<file path="config.mk">
export PLATFORM = ihp-sg13g2
export DESIGN_NAME = color_cmd_gen
export DESIGN_NICKNAME = d
export VERILOG_FILES = /design/src/rtl/color_cmd_pkg.sv /design/src/rtl/color_cmd_gen_debounce.sv /design/src/rtl/color_cmd_gen.sv
export SDC_FILE = /design/constraint.sdc
export NUM_CORES = 1
export LEC_CHECK = 0
export ABC_AREA = 1
export BUFFER_PORTS_ARGS = -buffer_cell sg13g2_buf_4
export CORE_MARGIN = 24
export CORE_UTILIZATION = 46
export DETAILED_ROUTE_END_ITERATION = 12
export HOLD_SLACK_MARGIN = 0.08
export PLACE_DENSITY = 0.78
export SETUP_SLACK_MARGIN = 0.3
export SLEW_MARGIN = 20
export SYNTH_ARGS = -nofsm -noshare
export SYNTH_HDL_FRONTEND = slang
export SYNTH_SLANG_ARGS = --single-unit
</file>
<file path="constraint.sdc">
create_clock -name clk -period 1.3 [get_ports clk]
set_input_delay 0.13 -clock clk [delete_from_list [all_inputs] [get_ports clk]]
set_output_delay 0.13 -clock clk [all_outputs]
set_load 0.02 [all_outputs]
</file>
<file path="src/rtl/color_cmd_pkg.sv">
// rtl/color_cmd_pkg.sv - shared command codes and debounce state type for color_cmd_gen
package color_cmd_pkg;

    // Command codes driven onto the Color FSM "in" port
    localparam logic [1:0] CMD_HOLD   = 2'h0;
    localparam logic [1:0] CMD_TOGGLE = 2'h1;

    typedef enum logic [1:0] {
        IDLE    = 2'd0,
        ARM     = 2'd1,
        PRESSED = 2'd2,
        RELEASE = 2'd3
    } debounce_state_t;

endpackage

</file>
<file path="src/rtl/color_cmd_gen_debounce.sv">
// rtl/color_cmd_gen_debounce.sv - button synchroniser and debounce FSM
// Ports:
//   clk, rst   : clock, synchronous active-high reset
//   btn        : raw asynchronous button level
//   press_evt  : one-cycle pulse per accepted press (combinational from state)
//   pressed    : registered debounced button level
module btn_debounce
    import color_cmd_pkg::*;
#(
    parameter int DEBOUNCE_CYCLES = 4
) (
    input  logic clk,
    input  logic rst,
    input  logic btn,
    output logic press_evt,
    output logic pressed
);

    localparam int DW = (DEBOUNCE_CYCLES > 2) ? $clog2(DEBOUNCE_CYCLES) : 1;
    localparam logic [DW-1:0] DLAST = DW'(DEBOUNCE_CYCLES - 1);

    logic            sync_1;
    logic            btn_s;
    logic [DW-1:0]   dcnt;
    debounce_state_t state;

    // The press is accepted in the cycle the counter reaches its last value
    // while the synchronised level is still high.
    assign press_evt = (state == ARM) && btn_s && (dcnt == DLAST);

    always_ff @(posedge clk) begin
        if (rst) begin
            sync_1  <= 1'b0;
            btn_s   <= 1'b0;
            dcnt    <= '0;
            state   <= IDLE;
            pressed <= 1'b0;
        end else begin
            sync_1 <= btn;
            btn_s  <= sync_1;
            case (state)
                IDLE: begin
                    if (btn_s) begin
                        state <= ARM;
                        dcnt  <= DW'(1);
                    end
                end
                ARM: begin
                    if (!btn_s) begin
                        state <= IDLE;
                    end else if (dcnt == DLAST) begin
                        state   <= PRESSED;
                        pressed <= 1'b1;
                    end else begin
                        dcnt <= dcnt + 1'b1;
                    end
                end
                PRESSED: begin
                    if (!btn_s) begin
                        state <= RELEASE;
                        dcnt  <= DW'(1);
                    end
                end
                RELEASE: begin
                    // A short bounce back high returns to PRESSED without an event
                    if (btn_s) begin
                        state <= PRESSED;
                    end else if (dcnt == DLAST) begin
                        state   <= IDLE;
                        pressed <= 1'b0;
                    end else begin
                        dcnt <= dcnt + 1'b1;
                    end
                end
                default: begin
                    state   <= IDLE;
                    pressed <= 1'b0;
                end
            endcase
        end
    end

endmodule

</file>
<file path="src/rtl/color_cmd_gen.sv">
// rtl/color_cmd_gen.sv - command generator feeding the Color FSM toggle/hold input
// Ports:
//   clk, rst    : clock, synchronous active-high reset
//   btn         : raw asynchronous push-button level
//   auto_en     : enable for the free-running auto-toggle timer
//   cmd         : registered command, CMD_TOGGLE for one cycle per issued event
//   pressed     : registered debounced button level
//   toggle_cnt  : count of issued toggles, wraps
module color_cmd_gen
    import color_cmd_pkg::*;
#(
    parameter int DEBOUNCE_CYCLES = 4,
    parameter int PERIOD          = 16,
    parameter int MIN_GAP         = 2,
    parameter int CNT_W           = 8
) (
    input  logic             clk,
    input  logic             rst,
    input  logic             btn,
    input  logic             auto_en,
    output logic [1:0]       cmd,
    output logic             pressed,
    output logic [CNT_W-1:0] toggle_cnt
);

    localparam int AW = (PERIOD > 2) ? $clog2(PERIOD) : 1;
    localparam int GW = (MIN_GAP > 0) ? $clog2(MIN_GAP + 1) : 1;
    localparam logic [AW-1:0] ALAST = AW'(PERIOD - 1);
    localparam logic [GW-1:0] GLOAD = GW'(MIN_GAP);

    logic          press_evt;
    logic          auto_en_q;
    logic [AW-1:0] acnt;
    logic          auto_evt;
    logic [GW-1:0] gap;
    logic          pending;
    logic          req;
    logic          issue;

    btn_debounce #(
        .DEBOUNCE_CYCLES(DEBOUNCE_CYCLES)
    ) u_debounce (
        .clk      (clk),
        .rst      (rst),
        .btn      (btn),
        .press_evt(press_evt),
        .pressed  (pressed)
    );

    // The enable is registered so the timer starts counting from a clean
    // zero one cycle after enable is sampled; the first auto event then
    // lands exactly PERIOD edges after the enabling edge.
    assign auto_evt = auto_en_q && (acnt == ALAST);
    assign req      = press_evt | auto_evt;
    assign issue    = (gap == '0) && (req || pending);

    always_ff @(posedge clk) begin
        if (rst) begin
            auto_en_q  <= 1'b0;
            acnt       <= '0;
            gap        <= '0;
            pending    <= 1'b0;
            cmd        <= CMD_HOLD;
            toggle_cnt <= '0;
        end else begin
            auto_en_q <= auto_en;
            if (!auto_en_q || (acnt == ALAST)) begin
                acnt <= '0;
            end else begin
                acnt <= acnt + 1'b1;
            end

            if (issue) begin
                cmd        <= CMD_TOGGLE;
                gap        <= GLOAD;
                pending    <= 1'b0;
                toggle_cnt <= toggle_cnt + 1'b1;
            end else begin
                cmd <= CMD_HOLD;
                if (gap != '0) begin
                    gap <= gap - 1'b1;
                end
                // Requests during lockout collapse into a single deferred toggle
                if (req) begin
                    pending <= 1'b1;
                end
            end
        end
    end

endmodule
</file>
==> out/summary.txt, run 1 <==
Synth cell types: 21
max-fanout violation count: 0
Critical R2R Capture: toggle_cnt[3]$_SDFFE_PP0P_
Avg Cell Area, Syn: 16.9 um2
GRT Residual Overflow: 0
die area: 0.0130 mm2
Max IR drop VDD: 5120 uV
Largest stage delay, worst path: 0.22 ns
gr usage total: 0.0344
largest net degree at the start of global routing: 9
DRC errors left: 0
antenna violations before repair: 0
fin. max-slew vios: 0
crit end category: register
Total Power: 0.00126 W
Iter 0 DRT Violations: 39
Via-to-Cell Ratio: 4.90
slowest cell on the critical path: dfrbpq_2
CP Cell Sequence: nand3_1 -> nor2_2 -> nor2b_1 -> nand2_2 -> nand2_2 -> buf_2 -> nor2_2 -> nor2_1 -> nor2_2
final hold violation count: 0
DP HPWL: 2280 um
post-synthesis instance total: 119
Final ANT Viol Nets: 0
min-delay src: u_debounce.sync_1$_SDFF_PP0_
Final nets: 173
Slew @ Worst Pin: 0.187 ns
Reg2Reg Depth: 9
max_slew headroom: 0.925
WL final: 3050 um
Crit. Startpoint: u_debounce.dcnt[0]$_SDFFE_PP0P_
Hold Path End: u_debounce.btn_s$_SDFF_PP0_
period utilization: 0.728
Hold WC Path Type: register to register
Crit path arrival time: 1.02 ns
Finished Layout Cells: 167
number of CTS-inserted buffers: 5
Routed WL per cell: 18.3 um
Crit Path Category: register to register
num ports: 15
run status: finished, final reports clean
R2R Setup Slk: 0.35 ns
Antenna diodes: 0
RSZ-0062 raised after global routing: true
vias in the first global route: 844
Setup Viol. Count Final: 0
Synth warnings: 1
Chip Width: 114 um
Synth Register Bits: 24
depth of the CTS H-tree: 2
FP Rows: 16
core outline area: 0.00398 mm2
Clk Latency, worst-skew pair: 0.20 ns
via count: 819
Max Cap Viol: 0
Initial Utilization: 0.506
Area contributors post-synth: dfrbpq_1 58%, nand2_1 6.9%, nand3_1 5.0%
Buffers on Ports: 13
Reg-to-Reg Start: u_debounce.dcnt[0]$_SDFFE_PP0P_
global-route wire length before repair: 4810 um
top-area cell type share of the netlist area: 0.584
Cells after DPL: 155
Die Ht: 114 um
Sink Count: 24
critical path's most frequent cell: nor2_2
mapped cell area: 0.00201 mm2
CP Max Fanout: 5
drt first pass iters: 4
setup tns final: 0 ns
ratio of cells with drive above 1 in the final layout: 0.251
crit start category: register
clk buf depth: 2
leak pwr: 103 nW
register area share after synthesis: 0.584
leading area contributor after synthesis: dfrbpq_1
PD cells: 499 mW/mm2
TritonCTS clock tree: done
fmax: 1.06 GHz
minimum clock period after layout: 0.946 ns
Well-Tap Cells: 0
Area growth, synth to finish: 25.8%
Worst Skew: 0.00822 ns
hold depth: 1
CP Data Required Time: 1.38 ns
CTS root buf: buf_2
Reg clk slew, reported paths: 0.07 ns
Final Wtd Congestion: 0.460
-- cell families after synthesis --
group | Yosys count | share of synthesized area
buffers and inverters | 12 | 0.0388
AOI/OAI and AO/OA | 14 | 0.0631
other | 2 | 0.00721
and+or+nand+nor | 61 | 0.263
DFF | 24 | 0.584
xor gates and xnor gates | 6 | 0.0433
-- what timing repair did --
| item | 4_1_cts | 5_1_grt |
|---|---|---|
| endpoints found under the hold margin | 2 | 3 |
| setup buffers | 2 | 2 |
| resized for setup | 3 | 11 |
| endpoints found under the setup margin | 8 | 10 |
| hold buffers | 2 | 1 |
| pin swaps | 0 | 3 |
-- final cells by class --
type                    count  area, um2
clock buffers               5       45.4
fillers                   209       1450
inverters                   9       49.0
multi-input cells          81        762
flip-flops and latches     24       1190
tie cells                  25        181
repair buffers             23        305
-- layer usage --
metal	up-vias	track usage	share of wire	wire length (um)
Metal5	-	0	0	0
Metal4	0	0	0.026	79
Metal3	17	0.0522	0.39	1210
Metal2	330	0.0898	0.58	1770
Metal1	472	-	-	-
-- how the worst max path moves through the flow --
| stage | endpoint | slack [ns] | cells after the start |
|---|---|---|---|
| CTS | toggle_cnt[7]$_SDFFE_PP0P_ | 0.31 | 6 |
| global placement | toggle_cnt[7]$_SDFFE_PP0P_ | 0.26 | 9 |
| global route | toggle_cnt[3]$_SDFFE_PP0P_ | 0.27 | 9 |
| detailed placement | toggle_cnt[3]$_SDFFE_PP0P_ | 0.17 | 9 |
| finish | toggle_cnt[3]$_SDFFE_PP0P_ | 0.35 | 9 |
| floorplan | toggle_cnt[7]$_SDFFE_PP0P_ | 0.35 | 6 |
-- through the flow --
step	hold slack [ns]	instance area (um2)	setup WS (ns)	util
6_report	0.267	2530	0.354	0.636
5_1_grt	0.282	2530	0.272	0.636
4_1_cts	0.0893	2470	0.306	0.621
3_5_place_dp	0.251	2360	0.171	0.594
3_3_place_gp	0.249	2360	0.263	0.594
2_1_floorplan	0.189	2180	0.345	-
-- Yosys cell counts, drive strengths merged --
library cell / instances
dfrbpq: 24
nor3: 3
nand3b: 1
tielo: 1
nor2: 15
inv: 9
and3: 1
nor2b: 7
a21oi: 10
nand2b: 1
xor2: 2
nand4: 1
buf: 3
xnor2: 4
nand2: 21
o21ai: 4
tiehi: 1
nand3: 11
-- critical path, delay by kind of cell (launching register included) --
family	cells	cell delay, ns
and+or+nand+nor	8	0.49
DFF	1	0.22
buffers and inverters	1	0.12
-- layout by cell type (no fill, tap or decap) --
cell / count
nand2_1: 16
xnor2_1: 4
tiehi: 24
dlygate4sd3_1: 3
nor2_2: 9
dfrbpq_1: 17
and3_1: 1
nand2_2: 5
buf_1: 4
nor2_1: 6
nand2b_1: 1
nor2b_1: 7
nand4_1: 1
nand3_1: 11
xor2_1: 2
o21ai_1: 4
nor3_1: 3
buf_2: 6
nand3b_1: 1
inv_1: 9
buf_4: 15
tielo: 1
dfrbpq_2: 7
a21oi_1: 10
-- sequential cells by signal, summed over array words and instances (netlist names) --
register            count
pending                 1
u_debounce.sync_1       1
u_debounce.btn_s        1
u_debounce.state        2
u_debounce.pressed      1
u_debounce.dcnt         2
acnt                    4
auto_en_q               1
gap                     2
cmd                     1
toggle_cnt              8
-- power breakdown --
| part | internal [W] | total [W] | switching [W] |
|---|---|---|---|
| combinational | 0.0000154 | 0.0000378 | 0.0000225 |
| clock | 0.0000771 | 0.000221 | 0.000144 |
| sequential | 0.00100 | 0.00100 | 0.00000331 |
| total | 0.00109 | 0.00126 | 0.000170 |
No activity file was read; power rests on OpenSTA's default activity.
==> inputs of run 2 (changes only) <==
--- a/config.mk
+++ b/config.mk
@@ -5,13 +5,13 @@
 export SDC_FILE = /design/constraint.sdc
 export NUM_CORES = 1
 export LEC_CHECK = 0
-export ABC_AREA = 1
+export ABC_AREA = 0
 export BUFFER_PORTS_ARGS = -buffer_cell sg13g2_buf_4
 export CORE_MARGIN = 24
 export CORE_UTILIZATION = 46
 export DETAILED_ROUTE_END_ITERATION = 12
 export HOLD_SLACK_MARGIN = 0.08
-export PLACE_DENSITY = 0.78
+export PLACE_DENSITY = 0.8
 export SETUP_SLACK_MARGIN = 0.3
 export SLEW_MARGIN = 20
 export SYNTH_ARGS = -nofsm -noshare
==> constraint.sdc (replaced) <==
create_clock -name clk -period 0.8 [get_ports clk]
set_input_delay 0.08 -clock clk [delete_from_list [all_inputs] [get_ports clk]]
set_output_delay 0.08 -clock clk [all_outputs]
set_load 0.02 [all_outputs]
==> out/summary.txt, run 2 <==
run status: complete, but fails checks
failing checks: setup timing
Worst Skew: 0.00664 ns (-0.00158 ns)
ratio of cells with drive above 1 in the final layout: 0.413 (+0.161)
Crit path arrival time: 1.15 ns (+0.13 ns)
WL final: 4530 um (+48%)
crit end category: register
Die Ht: 115 um (+0.44%)
Max Cap Viol: 0 (unchanged)
CP Cell Sequence: and3_2 -> a221oi_1 -> buf_2 -> buf_1 -> o21ai_1 -> a21oi_1
final hold violation count: 0 (unchanged)
Slew @ Worst Pin: 0.197 ns (+0.0100 ns)
Max IR drop VDD: 5570 uV (+8.9%)
period utilization: 1.34 (+0.608)
register name with the most flops: toggle_cnt
Final Instance Area: 0.00320 mm2 (+27%)
Synth Register Bits: 24 (unchanged)
register area share after synthesis: 0.575 (-0.00882)
antenna violations before repair: 0 (unchanged)
num ports: 15 (unchanged)
number of CTS-inserted buffers: 5 (unchanged)
RSZ-0062 raised after global routing: true
Metal4 WL: 308 um (+290%)
Sink Count: 24 (unchanged)
Setup WS post-layout: -0.269 ns (-0.622 ns)
top-area cell type share of the netlist area: 0.575 (-0.00882)
fmax: 0.936 GHz (-11%)
fin. max-slew vios: 0 (unchanged)
Reg clk slew, reported paths: 0.07 ns (about the same)
CP Max Fanout: 8 (+3)
most frequent cells in the layout: 24 x tiehi, 24 x buf_1, 15 x dfrbpq_2, 15 x buf_8, 13 x buf_2
leak pwr: 85.8 nW (-17%)
DP HPWL: 2750 um (+21%)
Well-Tap Cells: 0 (unchanged)
largest net degree at the start of global routing: 9 (unchanged)
GRT Residual Overflow: 0 (unchanged)
max-fanout violation count: 0 (unchanged)
Clk Latency, worst-skew pair: 0.20 ns (about the same)
Iter 0 DRT Violations: 115 (+190%)
Metal3 routed WL: 1580 um (+31%)
FP Rows: 16 (unchanged)
depth of the CTS H-tree: 2 (unchanged)
Final ANT Viol Nets: 0 (unchanged)
Cells after DPL: 169 (+9.0%)
PD cells: 664 mW/mm2 (+33%)
via count: 1064 (+30%)
core outline area: 0.00401 mm2 (+0.73%)
Area growth, synth to finish: 56.7%
post-placement cell area: 0.00256 mm2 (+8.3%)
Initial Utilization: 0.510 (+0.00403)
top_reg_cell synth: dfrbpq_1
most common cell in the synthesized netlist: dfrbpq_1
gr usage total: 0.0451 (+0.0108)
Avg Cell Area, Syn: 18.7 um2 (+11%)
mapped cell area: 0.00204 mm2 (+1.5%)
max_slew headroom: 0.921 (-0.00400)
Hold WC Path Type: primary input to register
vias in the first global route: 989 (+17%)
Chip Width: 115 um (+0.44%)
Post-synth top cells: 24 x dfrbpq_1, 10 x a21oi_1, 9 x o21ai_1
minimum clock period after layout: 1.07 ns (+0.122 ns)
CTS root buf: buf_2
slowest cell on the critical path: dfrbpq_2
Largest stage delay, worst path: 0.21 ns (about the same)
Metal2 WL: 2630 um (+49%)
Antenna diodes: 0 (unchanged)
leading area contributor after synthesis: dfrbpq_1
clk buf depth: 2 (unchanged)
Routed WL per cell: 24.0 um (+31%)
post-synthesis instance total: 109 (-8.4%)
Final Wtd Congestion: 0.458 (-0.43%)
Largest regs: toggle_cnt: 8 flops, acnt: 4 flops
crit start category: register
Finished Layout Cells: 189 (+13%)
Setup Viol. Count Final: 15 (+15)
Crit Path Category: register to register
global-route wire length before repair: 6190 um (+29%)
Area contributors post-synth: dfrbpq_1 58%, a21oi_1 4.4%, or3_2 4.3%
Via-to-Cell Ratio: 5.63 (+15%)
Final nets: 193 (+12%)
Synth warnings: 1 (unchanged)
DRC errors left: 0 (unchanged)
TritonCTS clock tree: done
number of flip-flops under the largest register name: 8 (unchanged)
drt first pass iters: 4 (unchanged)
CP Data Required Time: 0.88 ns (-0.50 ns)
Buffers on Ports: 13 (unchanged)
die area: 0.0131 mm2 (+0.89%)
Synth cell types: 27 (+29%)
[run 2: changes by cell type after synthesis, moves of 2 or more]
cell     change
o21ai_1      +5
and2_1       +2
nand2_1     -11
or3_2        +6
nor3_1       +4
nand3_1      -8
nor2_2       -6
nand2_2      -2
inv_1        -7
[run 2: layout make-up]
| type | count | area (um2) |
|---|---|---|
| Timing Repair Buffer | 55 | 889 |
| Clock buffer | 7 | 59.9 |
| Inverter | 2 | 12.7 |
| Multi-Input combinational cell | 76 | 856 |
| Tie cell | 25 | 181 |
| Sequential cell | 24 | 1200 |
| Fill cell | 138 | 804 |
[run 2: final timing paths]
path	start	to	slack [ns]	cells after the start
setup / recovery	u_debounce.dcnt[0]$_SDFFE_PP0P_	toggle_cnt[4]$_SDFFE_PP0P_	-0.27	6
hold / removal	rst	toggle_cnt[7]$_SDFFE_PP0P_	0.13	3
setup reg to reg	u_debounce.dcnt[0]$_SDFFE_PP0P_	toggle_cnt[4]$_SDFFE_PP0P_	-0.27	6
hold reg to reg	u_debounce.sync_1$_SDFF_PP0_	u_debounce.btn_s$_SDFF_PP0_	0.28	1
[run 2: worst max-delay path, delay by kind of cell (launching register included)]
kind	cells	cell delay, ns
compound gates	3	0.35
buf+inv	2	0.29
flops	1	0.21
simple gates	1	0.10
[run 2: power breakdown]
part | total (W) | internal (W) | switching (W)
clock network | 0.000407 | 0.000153 | 0.000254
logic | 0.0000887 | 0.0000385 | 0.0000501
registers | 0.00163 | 0.00163 | 0.00000500
[run 2: logic make-up after synthesis]
family / share of synthesized area
flops: 0.575
other cells: 0.00710
mux: 0.00888
simple gates: 0.229
compound gates: 0.0986
xor+xnor: 0.0355
buf+inv: 0.0453
[run 2: routing by layer]
layer | up-vias | part of all wire | GRT usage
Metal4 | 2 | 0.068 | 0
Metal3 | 53 | 0.35 | 0.0590
Metal1 | 528 | - | -
Metal5 | - | 0.0026 | 0
Metal2 | 481 | 0.58 | 0.130
[run 2: per-stage QoR]
stage | power [W] | utilization | setup WS, ns | hold WS, ns | setup TNS [ns]
2_1_floorplan | 0.00170 | - | -0.124 | 0.169 | -1.11
3_3_place_gp | 0.00172 | 0.638 | -0.154 | 0.234 | -1.22
3_5_place_dp | 0.00172 | 0.638 | -0.199 | 0.234 | -1.68
4_1_cts | 0.00211 | 0.743 | -0.193 | 0.0121 | -1.81
5_1_grt | 0.00219 | 0.799 | -0.326 | 0.103 | -3.18
6_report | 0.00213 | 0.799 | -0.269 | 0.127 | -2.40
[run 2: what timing repair did]
item                                    4_1_cts  5_1_grt
pin swaps                                    15       12
gates cloned                                  0        0
endpoints found under the setup margin       31       31
setup buffers                                 4        7
hold endpoints to repair                      2        2
gates resized for setup                      39       24
==> inputs of run 3 (changes only) <==
--- a/config.mk
+++ b/config.mk
@@ -10,10 +10,13 @@
 export CORE_MARGIN = 24
 export CORE_UTILIZATION = 46
 export DETAILED_ROUTE_END_ITERATION = 12
+export GPL_ROUTABILITY_DRIVEN = 0
 export HOLD_SLACK_MARGIN = 0.08
 export PLACE_DENSITY = 0.8
+export RECOVER_POWER = 50
 export SETUP_SLACK_MARGIN = 0.3
 export SLEW_MARGIN = 20
 export SYNTH_ARGS = -nofsm -noshare
 export SYNTH_HDL_FRONTEND = slang
 export SYNTH_SLANG_ARGS = --single-unit
+export TNS_END_PERCENT = 20
==> out/summary.txt, run 3 (synthesis results as in run 2) <==
Final Util: 0.726 (-0.0738)
crit start category: register
gr usage total: 0.0432 (-0.00193)
slowest cell on the critical path: dfrbpq_2
most frequent cells in the layout: 26 x buf_1, 24 x tiehi, 14 x dfrbpq_1, 14 x buf_2, 10 x dfrbpq_2
number of CTS-inserted buffers: 5 (unchanged)
Worst path depth: 5 (-1)
Initial Utilization: 0.510 (unchanged)
Well-Tap Cells: 0 (unchanged)
Metal3 routed WL: 1400 um (-11%)
Iter 0 DRT Violations: 74 (-36%)
FP Rows: 16 (unchanged)
Slew @ Worst Pin: 0.196 ns (-0.00133 ns)
Max Cap Viol: 0 (unchanged)
number of flip-flops under the largest register name: 8 (unchanged)
final hold violation count: 0 (unchanged)
register name with the most flops: toggle_cnt
drt first pass iters: 4 (unchanged)
DRC errors left: 0 (unchanged)
Final Instance Area: 0.00291 mm2 (-9.2%)
fmax: 1.02 GHz (+8.8%)
via count: 945 (-11%)
fin. max-slew vios: 0 (unchanged)
CP Data Required Time: 0.88 ns (about the same)
Metal2 WL: 2120 um (-19%)
antenna violations before repair: 0 (unchanged)
Worst Skew: 0.00597 ns (-0.000666 ns)
Area growth, synth to finish: 42.3%
CP Cell Sequence: and3_2 -> a221oi_1 -> buf_2 -> or3_2 -> a21oi_1
Clk Latency, worst-skew pair: 0.21 ns (about the same)
run status: complete, but fails checks
minimum clock period after layout: 0.982 ns (-0.0863 ns)
hold depth: 2 (-1)
Reg2Reg Depth: 5 (-1)
Final nets: 187 (-3.1%)
core outline area: 0.00401 mm2 (unchanged)
Final ANT Viol Nets: 0 (unchanged)
clk buf depth: 2 (unchanged)
Setup WS post-layout: -0.182 ns (+0.0863 ns)
max-fanout violation count: 0 (unchanged)
Buf+Inv Stages, Crit Path: 1 (-1)
Largest stage delay, worst path: 0.21 ns (about the same)
Max IR drop VDD: 4890 uV (-12%)
Antenna diodes: 0 (unchanged)
die area: 0.0131 mm2 (unchanged)
Total Power: 0.00212 W (-0.29%)
Routed WL per cell: 20.2 um (-16%)
Sink Count: 24 (unchanged)
Die Ht: 115 um (unchanged)
DP HPWL: 2730 um (-1.0%)
crit end category: register
Hold WC Path Type: primary input to register
Via-to-Cell Ratio: 5.14 (-8.8%)
largest net degree at the start of global routing: 9 (unchanged)
Buffers on Ports: 13 (unchanged)
num ports: 15 (unchanged)
ratio of cells with drive above 1 in the final layout: 0.304 (-0.108)
GRT Residual Overflow: 0 (unchanged)
Crit path arrival time: 1.07 ns (-0.08 ns)
Reg clk slew, reported paths: 0.07 ns (about the same)
post-placement cell area: 0.00256 mm2 (+0.28%)
period utilization: 1.23 (-0.108)
PD cells: 730 mW/mm2 (+9.9%)
leading cell type in the layout, fill and taps excluded: buf_1
Crit Path Category: register to register
CTS root buf: buf_2
Largest regs: toggle_cnt: 8 flops, acnt: 4 flops
Metal4 WL: 199 um (-35%)
depth of the CTS H-tree: 2 (unchanged)
leak pwr: 92.4 nW (+7.7%)
max_slew headroom: 0.922 (about the same)
WL final: 3720 um (-18%)
setup tns final: -1.80 ns (+0.595 ns)
Crit path max-delay family: simple AND/OR/NAND/NOR gates
vias in the first global route: 997 (+0.81%)
global-route wire length before repair: 5960 um (-3.7%)
failing checks: setup timing
TritonCTS clock tree: done
Chip Width: 115 um (unchanged)
Setup Viol. Count Final: 12 (-3)
CP Max Fanout: 8 (unchanged)
RSZ-0062 raised after global routing: true
run 3: path summary, 6_finish.rpt:
path / startpoint / end / slack, ns
setup / recovery: u_debounce.dcnt[1]$_SDFFE_PP0P_ / toggle_cnt[1]$_SDFFE_PP0P_ / -0.18
hold / removal: auto_en / auto_en_q$_SDFF_PP0_ / 0.03
setup reg to reg: u_debounce.dcnt[1]$_SDFFE_PP0P_ / toggle_cnt[1]$_SDFFE_PP0P_ / -0.18
hold reg to reg: u_debounce.sync_1$_SDFF_PP0_ / u_debounce.btn_s$_SDFF_PP0_ / 0.27
run 3: routing by layer:
layer   global-route usage  share of wire
Metal5                   0              0
Metal4             0.00517          0.053
Metal3              0.0599           0.38
Metal2               0.115           0.57
run 3: area by class of cell:
type / instances / area, um2
Timing Repair Buffer: 49 / 653
Fill cell: 176 / 1100
Clock buffer: 8 / 67.1
Multi-Input combinational cell: 76 / 800
Sequential cell: 24 / 1190
Inverter: 2 / 10.9
Tie cell: 25 / 181
run 3: what timing repair did:
action | in CTS | in global routing
resized for setup | 29 | 10
pin swaps | 15 | 16
endpoints found under the setup margin | 31 | 31
setup buffers | 2 | 2
hold endpoints to repair | 2 | 2
run 3: power by group:
part,switching [W],internal [W]
Combinational,0.0000423,0.0000259
Clock,0.000257,0.000167
Sequential,0.00000403,0.00163
run 3: through the flow:
step	worst slack (ns)	hold WS, ns	std cells
4_1_cts	-0.180	0.0130	181
5_1_grt	-0.229	0.00385	184
6_report	-0.182	0.0283	184
2_1_floorplan	-0.128	0.170	132
3_3_place_gp	-0.184	0.234	171
3_5_place_dp	-0.199	0.235	171
